File: config.mk
export PLATFORM = asap7
export DESIGN_NAME = pipe_rx_lane_packer
export DESIGN_NICKNAME = d
export VERILOG_FILES = /design/src/rtl/pipe_rx_lane_packer.sv
export SDC_FILE = /design/constraint.sdc
export NUM_CORES = 1
export LEC_CHECK = 0
export BUFFER_PORTS_ARGS = -buffer_cell BUFx3_ASAP7_75t_R
export CAP_MARGIN = 20
export CORE_ASPECT_RATIO = 1.25
export CORE_MARGIN = 1
export CORE_UTILIZATION = 50
export CORNER = WC
export DETAILED_ROUTE_END_ITERATION = 10
export MAX_ROUTING_LAYER = M5
export PLACE_DENSITY = 0.73
export RECOVER_POWER = 50
export SLEW_MARGIN = 30
export SYNTH_ARGS = -nofsm -noshare
export SYNTH_HDL_FRONTEND = slang
export SYNTH_SLANG_ARGS = --single-unit
export TNS_END_PERCENT = 1
File: constraint.sdc
# times in ps, capacitances in fF
create_clock -name clk -period 869 [get_ports clk]
set_input_delay 43.45 -clock clk [delete_from_list [all_inputs] [get_ports clk]]
set_output_delay 43.45 -clock clk [all_outputs]
set_load 2 [all_outputs]
File: src/rtl/pipe_rx_lane_packer.sv
// pipe_rx_lane_packer: per-lane packing of variable-width PIPE Rx beats into 32-bit words with 128b/130b block tracking
module pipe_rx_lane_packer #(
  parameter int LANES  = 4,
  parameter int GEN1_W = 8,
  parameter int GEN2_W = 16,
  parameter int GEN3_W = 32
) (
  input  logic                 clk,
  input  logic                 reset,
  input  logic [2:0]           GEN,
  input  logic [LANES-1:0]     RxValid,
  input  logic [LANES-1:0]     RxStartBlock,
  input  logic [3*LANES-1:0]   RxStatus,
  input  logic [2*LANES-1:0]   RxSyncHeader,
  input  logic [LANES-1:0]     RxElectricalIdle,
  input  logic [32*LANES-1:0]  RxData,
  input  logic [4*LANES-1:0]   RxDataK,
  output logic [LANES-1:0]     out_valid,
  output logic [32*LANES-1:0]  out_data,
  output logic [4*LANES-1:0]   out_datak,
  output logic [LANES-1:0]     out_sob,
  output logic [2*LANES-1:0]   out_sync_hdr,
  output logic [LANES-1:0]     out_eidle,
  output logic [LANES-1:0]     err_status,
  output logic [LANES-1:0]     err_block
);
  localparam logic [2:0] NB1 = 3'(GEN1_W / 8);
  localparam logic [2:0] NB2 = 3'(GEN2_W / 8);
  localparam logic [2:0] NB3 = 3'(GEN3_W / 8);
  logic [2:0] gen_q;
  logic       chg, gen_ok, g3;
  logic [2:0] nb;
  logic [3:0] bm_w;
  assign chg    = GEN != gen_q;
  assign gen_ok = GEN != 3'd0 && GEN <= 3'd5;
  assign g3     = GEN >= 3'd3 && GEN <= 3'd5;
  assign nb     = GEN == 3'd1 ? NB1 : GEN == 3'd2 ? NB2 : NB3;
  assign bm_w   = nb == 3'd4 ? 4'hf : nb == 3'd2 ? 4'h3 : 4'h1;
  always_ff @(posedge clk or negedge reset)
    if (!reset) gen_q <= '0;
    else gen_q <= GEN;
  for (genvar l = 0; l < LANES; l++) begin : g_lane
    logic [31:0] acc_q, acc_d, dat_q, dat_d, d_in, bmx;
    logic [3:0]  acck_q, acck_d, datk_q, datk_d, blk_q, blk_d, k_in, bm;
    logic [1:0]  off_q, off_d, hdr_q, hdr_d, shdr_q, shdr_d;
    logic [2:0]  sum;
    logic        sobp_q, sobp_d, vld_q, vld_d, sob_q, sob_d, eid_q;
    logic        ests_q, ests_d, eblk_q, eblk_d;
    assign d_in = RxData[32*l +: 32];
    assign k_in = RxDataK[4*l +: 4];
    always_comb begin
      acc_d  = acc_q;
      acck_d = acck_q;
      off_d  = off_q;
      blk_d  = blk_q;
      hdr_d  = hdr_q;
      sobp_d = sobp_q;
      dat_d  = dat_q;
      datk_d = datk_q;
      vld_d  = 1'b0;
      sob_d  = 1'b0;
      shdr_d = '0;
      ests_d = 1'b0;
      eblk_d = 1'b0;
      bm     = '0;
      bmx    = '0;
      sum    = '0;
      if (RxElectricalIdle[l] || chg) begin
        acc_d  = '0;
        acck_d = '0;
        off_d  = '0;
        blk_d  = '0;
        sobp_d = 1'b0;
      end
      if (!RxElectricalIdle[l] && gen_ok && RxValid[l]) begin
        if (RxStatus[3*l +: 3] != 3'd0) begin
          ests_d = 1'b1;
          acc_d  = '0;
          acck_d = '0;
          off_d  = '0;
          blk_d  = '0;
          sobp_d = 1'b0;
        end else if (g3 && blk_d == 4'd0 && !RxStartBlock[l]) begin
          eblk_d = 1'b1;
        end else begin
          // A start beat always opens a fresh block; mid-block it is also an alignment error
          if (g3 && RxStartBlock[l]) begin
            eblk_d = blk_d != 4'd0;
            acc_d  = '0;
            acck_d = '0;
            off_d  = '0;
            blk_d  = '0;
            sobp_d = 1'b1;
            hdr_d  = RxSyncHeader[2*l +: 2];
          end
          bm     = bm_w << off_d;
          bmx    = {{8{bm[3]}}, {8{bm[2]}}, {8{bm[1]}}, {8{bm[0]}}};
          acc_d  = (acc_d & ~bmx) | ((d_in << {off_d, 3'b000}) & bmx);
          acck_d = (acck_d & ~bm) | ((k_in << off_d) & bm);
          sum    = {1'b0, off_d} + nb;
          off_d  = sum[1:0];
          blk_d  = g3 ? blk_d + {1'b0, nb} : '0;
          if (sum[2]) begin
            vld_d  = 1'b1;
            dat_d  = acc_d;
            datk_d = g3 ? '0 : acck_d;
            sob_d  = g3 && sobp_d;
            shdr_d = sob_d ? hdr_d : '0;
            sobp_d = 1'b0;
            acc_d  = '0;
            acck_d = '0;
          end
        end
      end
    end
    always_ff @(posedge clk or negedge reset)
      if (!reset) begin
        acc_q  <= '0;
        acck_q <= '0;
        off_q  <= '0;
        blk_q  <= '0;
        hdr_q  <= '0;
        sobp_q <= 1'b0;
        dat_q  <= '0;
        datk_q <= '0;
        vld_q  <= 1'b0;
        sob_q  <= 1'b0;
        shdr_q <= '0;
        eid_q  <= 1'b0;
        ests_q <= 1'b0;
        eblk_q <= 1'b0;
      end else begin
        acc_q  <= acc_d;
        acck_q <= acck_d;
        off_q  <= off_d;
        blk_q  <= blk_d;
        hdr_q  <= hdr_d;
        sobp_q <= sobp_d;
        dat_q  <= dat_d;
        datk_q <= datk_d;
        vld_q  <= vld_d;
        sob_q  <= sob_d;
        shdr_q <= shdr_d;
        eid_q  <= RxElectricalIdle[l];
        ests_q <= ests_d;
        eblk_q <= eblk_d;
      end
    assign out_valid[l]          = vld_q;
    assign out_data[32*l +: 32]  = dat_q;
    assign out_datak[4*l +: 4]   = datk_q;
    assign out_sob[l]            = sob_q;
    assign out_sync_hdr[2*l +: 2] = shdr_q;
    assign out_eidle[l]          = eid_q;
    assign err_status[l]         = ests_q;
    assign err_block[l]          = eblk_q;
  end
endmodule

==> results.cfg, run 1 <==
[power_and_ir_drop]
p_sw_share_pct = 32.6
p_int_mw = 0.541
switchingPower_mw = 0.263
pwr-share-comb_pct = 29.6
clkPwrFrac_pct = 31.1
fin_total_pwr_mw = 0.808
powerDensity_nw_per_um2 = 2390
p_seq_share_pct = 39.3
irDropWorstVdd_v = 0.00202
p_leak_nw = 3530

[global_route]
grt_pass1_vias = 20902
grt_first_pass_wirelength_mm = 11.5
grt.total_usage_pct = 17.3
grt_max_degree = 80
gr-total-overflow = 0

[drt]
m3_length_mm = 3.85
drt_iter0_markers = 654
drc = 0
vias = 23104
vias_per_cell = 7.75
routedWlPerCell_um = 2.57
m4_length_um = 944
antenna_left = 0
dr.pass1.iters = 5
m2_length_mm = 2.59
drt-total-wl_mm = 7.66

[synth]
synth_area_um2 = 284
yosysTopAreaCell = DFFASRHQNx1
syn_inst = 2129
ys_ff_latch = 320
synth_top_area_share_pct = 42.7
syn_area_per_cell_um2 = 0.133
synthArstFlopShare_pct = 100
synth_common_cells = 323 x INVx1, 320 x DFFASRHQNx1, 244 x BUFx2, 195 x AO21x1, 143 x AND2x2
yosysWarnings = 1
synth_seq_area_share_pct = 42.7
synth_most_common_cell = INVx1
synth_flop_cell = DFFASRHQNx1
ys_top_cells_by_area = DFFASRHQNx1 43%, BUFx2 6.3%, AO21x1 6.0%, INVx1 5.0%, AND2x2 4.4%
ys_types = 43

[placement]
place_inst = 2776
place.gp.congestion = 0.631
dp_hpwl_mm = 5.48
port_buffers = 352

[sta]
slew_headroom_pct = -50.5
period_needed_ps = 794
drv_slew = 70
worst_clock_skew_ps = 13.6
hold_viol = 0
setup_tns_ps = 0
fin_crit_sh_pct = 91.3
rsz0062_at_grt = no
finalSetupViolations = 0
fmax_mhz = 1260
tightest_slew_ps = 481

[clocking]
cts-root-buf = BUFx8
clock_latency_ps = 128
cts_buffer_depth = 3
htree_levels = 1
clk_pin_slew_ps = 25
cts_tree = done
clkSinkCount = 320
numCtsBuffers = 19

[layout]
drive_gt1_share_pct = 35.8
fin_cells = 2982
fillers = 3001
fin_util_pct = 60.0
n_antenna_cell = 0
area_delta_synth_final_pct = 18.9
nets = 2959

[worst_setup_path]
critPathKind = reg2reg
cp-end-kind = register
crit_fanout = 41
arrival_ps = 886
startpoint_type = register
crit_required_ps = 961

[die]
io_pins = 353
core.rowCount = 98
die_x_um = 23.3
core-area_um2 = 563
die_h_um = 28.6
initial_core_util_pct = 50.5
die-area_um2 = 668

[run]
maxCapViolCount = 0

[hold_path]
hp-class = in2reg

[run_status]
status = finished with violations
violations = slew limit
[power groups by stage]
stage,registers (mW),clock network [mW],logic [mW]
floorplan,0.319,0,0.141
global placement,0.322,0,0.232
detailed placement,0.322,0,0.234
CTS,0.317,0.254,0.245
global route,0.319,0.262,0.251
finish,0.317,0.251,0.239
[per-stage QoR]
stage	hold WS (ps)	area (um2)	setup slack, ps
floorplan	15.2	298	197
global placement	54.0	318	79.9
detailed placement	54.1	319	67.5
CTS	0.207	337	74.6
global route	0.112	338	59.0
finish	1.45	338	75.3
[kinds of logic after synthesis]
kind of cell | Yosys count | share of synthesized area [%]
compound gates | 690 | 27.4
xor+xnor | 27 | 1.53
fa+ha+maj | 4 | 0.287
buf+inv | 584 | 11.9
flops | 320 | 42.7
other cells | 1 | 0.0154
simple gates | 503 | 16.2
[timing repair]
item / 4_1_cts / 5_1_grt
setup buffers: 0 / 0
endpoints found under the hold margin: 209 / 22
hold buffers: 149 / 4
[final timing paths]
path | startpoint | endpoint | slack [ps] | cells past startpoint
worst max-delay path | gen_q[0]$_DFF_PN0_ | g_lane[3].shdr_q[1]$_DFF_PN0_ | 75 | 8
worst min-delay path | RxData[23] | g_lane[0].dat_q[31]$_DFFE_PN0P_ | 1 | 5
worst max register to register | gen_q[0]$_DFF_PN0_ | g_lane[3].shdr_q[1]$_DFF_PN0_ | 75 | 8
worst min register to register | g_lane[0].acc_q[16]$_DFF_PN0_ | g_lane[0].acc_q[16]$_DFF_PN0_ | 82 | 1
max in group asynchronous | reset | g_lane[0].datk_q[0]$_DFFE_PN0P_ | 444 | 8
min in group asynchronous | reset | g_lane[3].acc_q[18]$_DFF_PN0_ | 49 | 6
[flip-flops by register name (all words and copies together) (netlist names), 8 cells and up]
name	count
g_lane.datk_q	16
g_lane.shdr_q	8
g_lane.acck_q	12
g_lane.acc_q	97
g_lane.blk_q	16
g_lane.off_q	8
g_lane.dat_q	128
g_lane.hdr_q	8
[layout by cell type, fill, tap and decap left out, types with 89 or more instances in the layout]
cell type,instances
BUFx2,272
INVx1,323
AO32x1,89
OA211x2,90
OA21x2,102
OR3x1,95
TIEHIx1,320
NAND2x1,96
AO21x1,195
DFFASRHQNx1,320
BUFx3,282
AND2x2,143
[critical path: stages, from the launching register on]
cell	delay (ps)
DFFASRHQNx1	97
XNOR2x2	73
OR4x1	96
OR4x2	121
AO32x1	92
OR2x6	85
INVx3	82
OA211x2	67
OA211x2	41
[final cells by class]
class | count | area (um2) | share of cell area [%]
multi-input combinational | 1224 | 129 | 38.2
clock inverter | 7 | 0.598 | 0.177
clock buffer | 26 | 6.74 | 1.99
tie | 320 | 14.0 | 4.14
inverter | 326 | 14.3 | 4.24
sequential | 320 | 121 | 35.9
timing repair buffer | 563 | 46.1 | 13.6
tap | 196 | 5.72 | 1.69
[metal layers]
metal	global-route usage, %	part of all wire [%]
M6	-	0
M2	31.5	34
M3	27.7	50
M4	2.75	12
M7	-	0
M5	3.18	3.6
Note: power is estimated with default switching activity, not from simulation.
==> run 2: changes to the inputs <==
--- a/config.mk
+++ b/config.mk
@@ -9,10 +9,10 @@
 export CAP_MARGIN = 20
 export CORE_ASPECT_RATIO = 1.25
-export CORE_MARGIN = 1
+export CORE_MARGIN = 2
 export CORE_UTILIZATION = 50
 export CORNER = WC
 export DETAILED_ROUTE_END_ITERATION = 10
 export MAX_ROUTING_LAYER = M5
-export PLACE_DENSITY = 0.73
+export PLACE_DENSITY_LB_ADDON = 0.12
 export RECOVER_POWER = 50
 export SLEW_MARGIN = 30
==> constraint.sdc (replaced) <==
# times in ps, capacitances in fF
create_clock -name clk -period 869 [get_ports clk]
set_input_delay 43.45 -clock clk [delete_from_list [all_inputs] [get_ports clk]]
set_output_delay 43.45 -clock clk [all_outputs]
set_load 10 [all_outputs]
==> results.cfg, run 2 (synthesized netlist as in run 1, its figures left out) <==
[run_status]
status = finished with violations
violations = slew limit

[sta]
slew_headroom_pct = -71.0
fmax_mhz = 1350
tightest_slew_ps = 547
drv_slew = 76
setup_tns_ps = 0
hold_viol = 0
fin_crit_sh_pct = 85.0
period_needed_ps = 739
timing.hold.ws_ps = 3.57
finalSetupViolations = 0
worst_clock_skew_ps = 12.3
rsz0062_at_grt = no

[layout]
n_antenna_cell = 0
nets = 2970
final_common_cell = INVx1
largest_registers = g_lane.dat_q x128, g_lane.acc_q x97
drive_gt1_share_pct = 36.1
fin_cells = 2993
area_delta_synth_final_pct = 19.3
largest_register_ffs = 128
fin_util_pct = 60.4
regMostFlops = g_lane.dat_q
fillers = 3155
final_cell_mix = 323 x INVx1, 320 x DFFASRHQNx1, 320 x TIEHIx1

[worst_setup_path]
crit_family = simple AND/OR/NAND/NOR gates
r2r_cells = 8
startpoint_type = register
rrSetupSlack_ps = 130
path_depth = 8
critPathSlowestCell = OR4x1
critPathKind = reg2reg
crit_fanout = 41
crit_top_cell = OA211x2
cp_cell_sequence = XNOR2x2, OR4x1, OR4x2, AO32x1, OR2x6, INVx3, OA211x2, OA211x2
arrival_ps = 834
path_buf_inv = 1
crit_required_ps = 964
critPathMaxStageDelay_ps = 96
cp-end-kind = register

[drt]
antenna_left = 0
routedWlPerCell_um = 2.69
m3_length_mm = 4.00
dr.pass1.iters = 6
drt_iter0_markers = 638
m2_length_mm = 2.77
drt-total-wl_mm = 8.04
drc = 0
vias_per_cell = 7.73
m4_length_um = 997
vias = 23130
topRoutingLayerUsed = M5

[global_route]
grt_first_pass_wirelength_mm = 11.9
gr-total-overflow = 0
grt.total_usage_pct = 15.4
grt_pass1_vias = 20622
grt_max_degree = 76

[clocking]
clk_pin_slew_ps = 26
clkSinkCount = 320
cts_tree = done
numCtsBuffers = 19
cts_buffer_depth = 3
clock_latency_ps = 128
cts-root-buf = BUFx8
htree_levels = 1

[die]
die-area_um2 = 776
die_x_um = 25.3
io_pins = 353
die_h_um = 30.6
core-area_um2 = 562
initial_core_util_pct = 50.6
core.rowCount = 98

[run]
maxCapViolCount = 0

[placement]
place_inst = 2774
port_buffers = 352
place.gp.congestion = 0.629
dp_hpwl_mm = 5.86

[hold_path]
whs_path_depth = 5
hp-class = in2reg

[power_and_ir_drop]
p_leak_nw = 3560
fin_total_pwr_mw = 0.928
powerDensity_nw_per_um2 = 2740
irDropWorstVdd_v = 0.00233
run 2: cell count changes in the layout (fill, tap and decap cells not counted), sizes merged:
cell and change:
BUF +9, INV +2
run 2: power by group:
part           internal (mW)  switching (mW)  total, mW
Combinational          0.119           0.238      0.360
Clock                  0.127           0.123      0.251
Sequential             0.296          0.0208      0.317
run 2: path summary, 6_finish.rpt:
path / to / startpoint
worst max-delay path: g_lane[3].shdr_q[1]$_DFF_PN0_ / gen_q[2]$_DFF_PN0_
worst min-delay path: g_lane[1].dat_q[5]$_DFFE_PN0P_ / RxData[37]
worst max register to register: g_lane[3].shdr_q[1]$_DFF_PN0_ / gen_q[2]$_DFF_PN0_
worst min register to register: g_lane[0].acck_q[1]$_DFF_PN0_ / g_lane[0].acck_q[1]$_DFF_PN0_
max in group asynchronous: g_lane[2].dat_q[3]$_DFFE_PN0P_ / reset
min in group asynchronous: g_lane[0].vld_q$_DFF_PN0_ / reset
run 2: timing repair:
item | 4_1_cts | 5_1_grt
setup buffers | 0 | 0
hold buffers | 157 | 7
hold endpoints to repair | 220 | 15
run 2: routing by layer:
| layer | global-route usage, % | vias up |
|---|---|---|
| M6 | - | 0 |
| M5 | 2.35 | 0 |
| M1 | - | 8225 |
| M2 | 27.1 | 12660 |
| M4 | 3.22 | 265 |
| M7 | - | - |
| M3 | 24.9 | 1980 |
run 2: worst register-to-register path: stages, from the launching register on:
cell	delay, ps
DFFASRHQNx1	95
XNOR2x2	72
OR4x1	96
OR4x2	82
AO32x1	77
OR2x6	89
INVx3	89
OA211x2	68
OA211x2	41
run 2: per-stage QoR:
step	cell area, um2	worst slack (ps)
final	339	130
after global routing	339	111
after CTS	337	138
after detailed placement	319	108
after global placement	318	122
after floorplan	298	197
run 2: layout make-up:
type / instances / area (um2) / area share, %
clock buffers: 24 / 6.52 / 1.92
multi-input cells: 1224 / 129 / 38.1
inverters: 326 / 14.3 / 4.22
well taps: 196 / 5.72 / 1.69
repair buffers: 574 / 47.3 / 13.9
tie cells: 320 / 14.0 / 4.13
flip-flops and latches: 320 / 121 / 35.8
clock inverters: 9 / 0.773 / 0.228
==> run 3: changes to the inputs <==
- clock period: 869 -> 690 ps (I/O delays scaled with it)
==> results.cfg, run 3 (synthesized netlist as in run 1, its figures left out) <==
[run_status]
status = finished with violations
violations = slew limit

[layout]
fillers = 3073
register_area_um2 = 121
largest_registers = g_lane.dat_q x128, g_lane.acc_q x97
final_cell_mix = 400 x BUFx2, 323 x INVx1, 320 x DFFASRHQNx1, 320 x TIEHIx1, 278 x BUFx3
drive_gt1_share_pct = 38.5
regMostFlops = g_lane.dat_q
final_common_cell = BUFx2
nets = 3078
area_delta_synth_final_pct = 21.8
multi_input_area_um2 = 129
n_antenna_cell = 0
largest_register_ffs = 128

[clocking]
cts_tree = done
clock_latency_ps = 131
clk_pin_slew_ps = 24
clkSinkCount = 320
cts_buffer_depth = 3
numCtsBuffers = 19
htree_levels = 1
cts-root-buf = BUFx8

[drt]
drt_iter0_markers = 691
vias = 23479
vias_per_cell = 7.57
antenna_left = 0
drt-total-wl_mm = 8.11
routedWlPerCell_um = 2.61
dr.pass1.iters = 4
drc = 0

[placement]
port_buffers = 352
dp_hpwl_mm = 5.93
place_ws_ps = 50.2
place.gp.congestion = 0.637

[die]
die-area_um2 = 776
die_x_um = 25.3
core.rowCount = 98
io_pins = 353
die_h_um = 30.6
initial_core_util_pct = 50.6
core-area_um2 = 562

[power_and_ir_drop]
p_seq_share_pct = 33.9
switchingPower_mw = 0.482
pwr-share-comb_pct = 38.9
powerDensity_nw_per_um2 = 3400
clkPwrFrac_pct = 27.2
fin_total_pwr_mw = 1.18
p_sw_share_pct = 40.9
irDropWorstVdd_v = 0.00312
p_leak_nw = 3660
p_int_mw = 0.692

[sta]
tightest_slew_ps = 487
layout_setup_ws_ps = 27.7
finalSetupViolations = 0
drv_slew = 70
rsz0062_at_grt = no
period_needed_ps = 662
slew_headroom_pct = -52.3
fin_crit_sh_pct = 96.0
setup_tns_ps = 0
fmax_mhz = 1510
worst_clock_skew_ps = 13.4
hold_viol = 0

[worst_setup_path]
crit_required_ps = 784
arrival_ps = 757
critPathKind = reg2reg
crit_fanout = 18
startpoint_type = register
cp-end-kind = register

[global_route]
grt.total_usage_pct = 15.7
grt_max_degree = 70
grt_pass1_vias = 21227
gr-total-overflow = 0
grt_first_pass_wirelength_mm = 12.1

[hold_path]
hp-class = in2reg

[run]
maxCapViolCount = 0
## run 3: cell count changes in the layout (fill, tap and decap cells not counted), sizes merged
cell / change
BUF: +112
INV: -3
## run 3: area by class of cell
cell class                      instances  share of cell area [%]
Timing Repair Buffer                  682                    15.7
Clock buffer                           28                    1.99
Inverter                              326                    4.14
Sequential cell                       320                    35.1
Clock inverter                          6                   0.169
Tie cell                              320                    4.05
Tap cell                              196                    1.65
Multi-Input combinational cell       1224                    37.3
## run 3: power by group through the flow
stage                     combinational (mW)  clock, mW  sequential, mW
final                                  0.458      0.320           0.399
after global routing                   0.475      0.337           0.402
after CTS                              0.466      0.324           0.399
after detailed placement               0.447          0           0.406
after global placement                 0.445          0           0.406
after floorplan                        0.324          0           0.401
## run 3: worst paths after layout
path	startpoint	depth (start not counted)	slack, ps	end
worst max-delay path	gen_q[0]$_DFF_PN0_	8	28	g_lane[2].acc_q[10]$_DFF_PN0_
worst min-delay path	RxStatus[3]	4	5	g_lane[1].acck_q[0]$_DFF_PN0_
worst max register to register	gen_q[0]$_DFF_PN0_	8	28	g_lane[2].acc_q[10]$_DFF_PN0_
worst min register to register	g_lane[1].acck_q[1]$_DFF_PN0_	1	81	g_lane[1].acck_q[1]$_DFF_PN0_
max in group asynchronous	reset	8	289	g_lane[0].dat_q[26]$_DFFE_PN0P_
min in group asynchronous	reset	6	59	g_lane[1].shdr_q[0]$_DFF_PN0_
## run 3: critical path: stages (launching register included)
cell	delay [ps]
DFFASRHQNx1	97
XNOR2x2	72
OR4x1	89
OR4x1	87
BUFx2	70
OA21x2	66
NOR2x1	41
AO22x1	53
AO32x1	46
## run 3: metal layers
metal / GRT usage (%) / wire [um] / vias to the layer above
M5: 2.72 / 282 / 0
M4: 3.77 / 997 / 222
M3: 25.1 / 4040 / 1811
M7: - / 0 / -
M1: - / - / 8443
M6: - / 0 / 0
M2: 27.0 / 2780 / 13003
## run 3: what timing repair did
item / in CTS / in global routing
endpoints found under the setup margin: 0 / 0
hold buffers: 242 / 10
endpoints found under the hold margin: 297 / 51
setup buffers: 0 / 0
## run 3: stage by stage
step / util, % / area, um2 / hold slack, ps / cells
3_5_place_dp: 57.2 / 321 / 42.6 / 2806
4_1_cts: 61.6 / 346 / 0.00724 / 3082
3_3_place_gp: 57.1 / 321 / 43.1 / 2803
2_1_floorplan: - / 298 / 6.25 / 2448
6_report: 61.6 / 346 / 5.34 / 3102
5_1_grt: 61.6 / 346 / 0.00883 / 3102
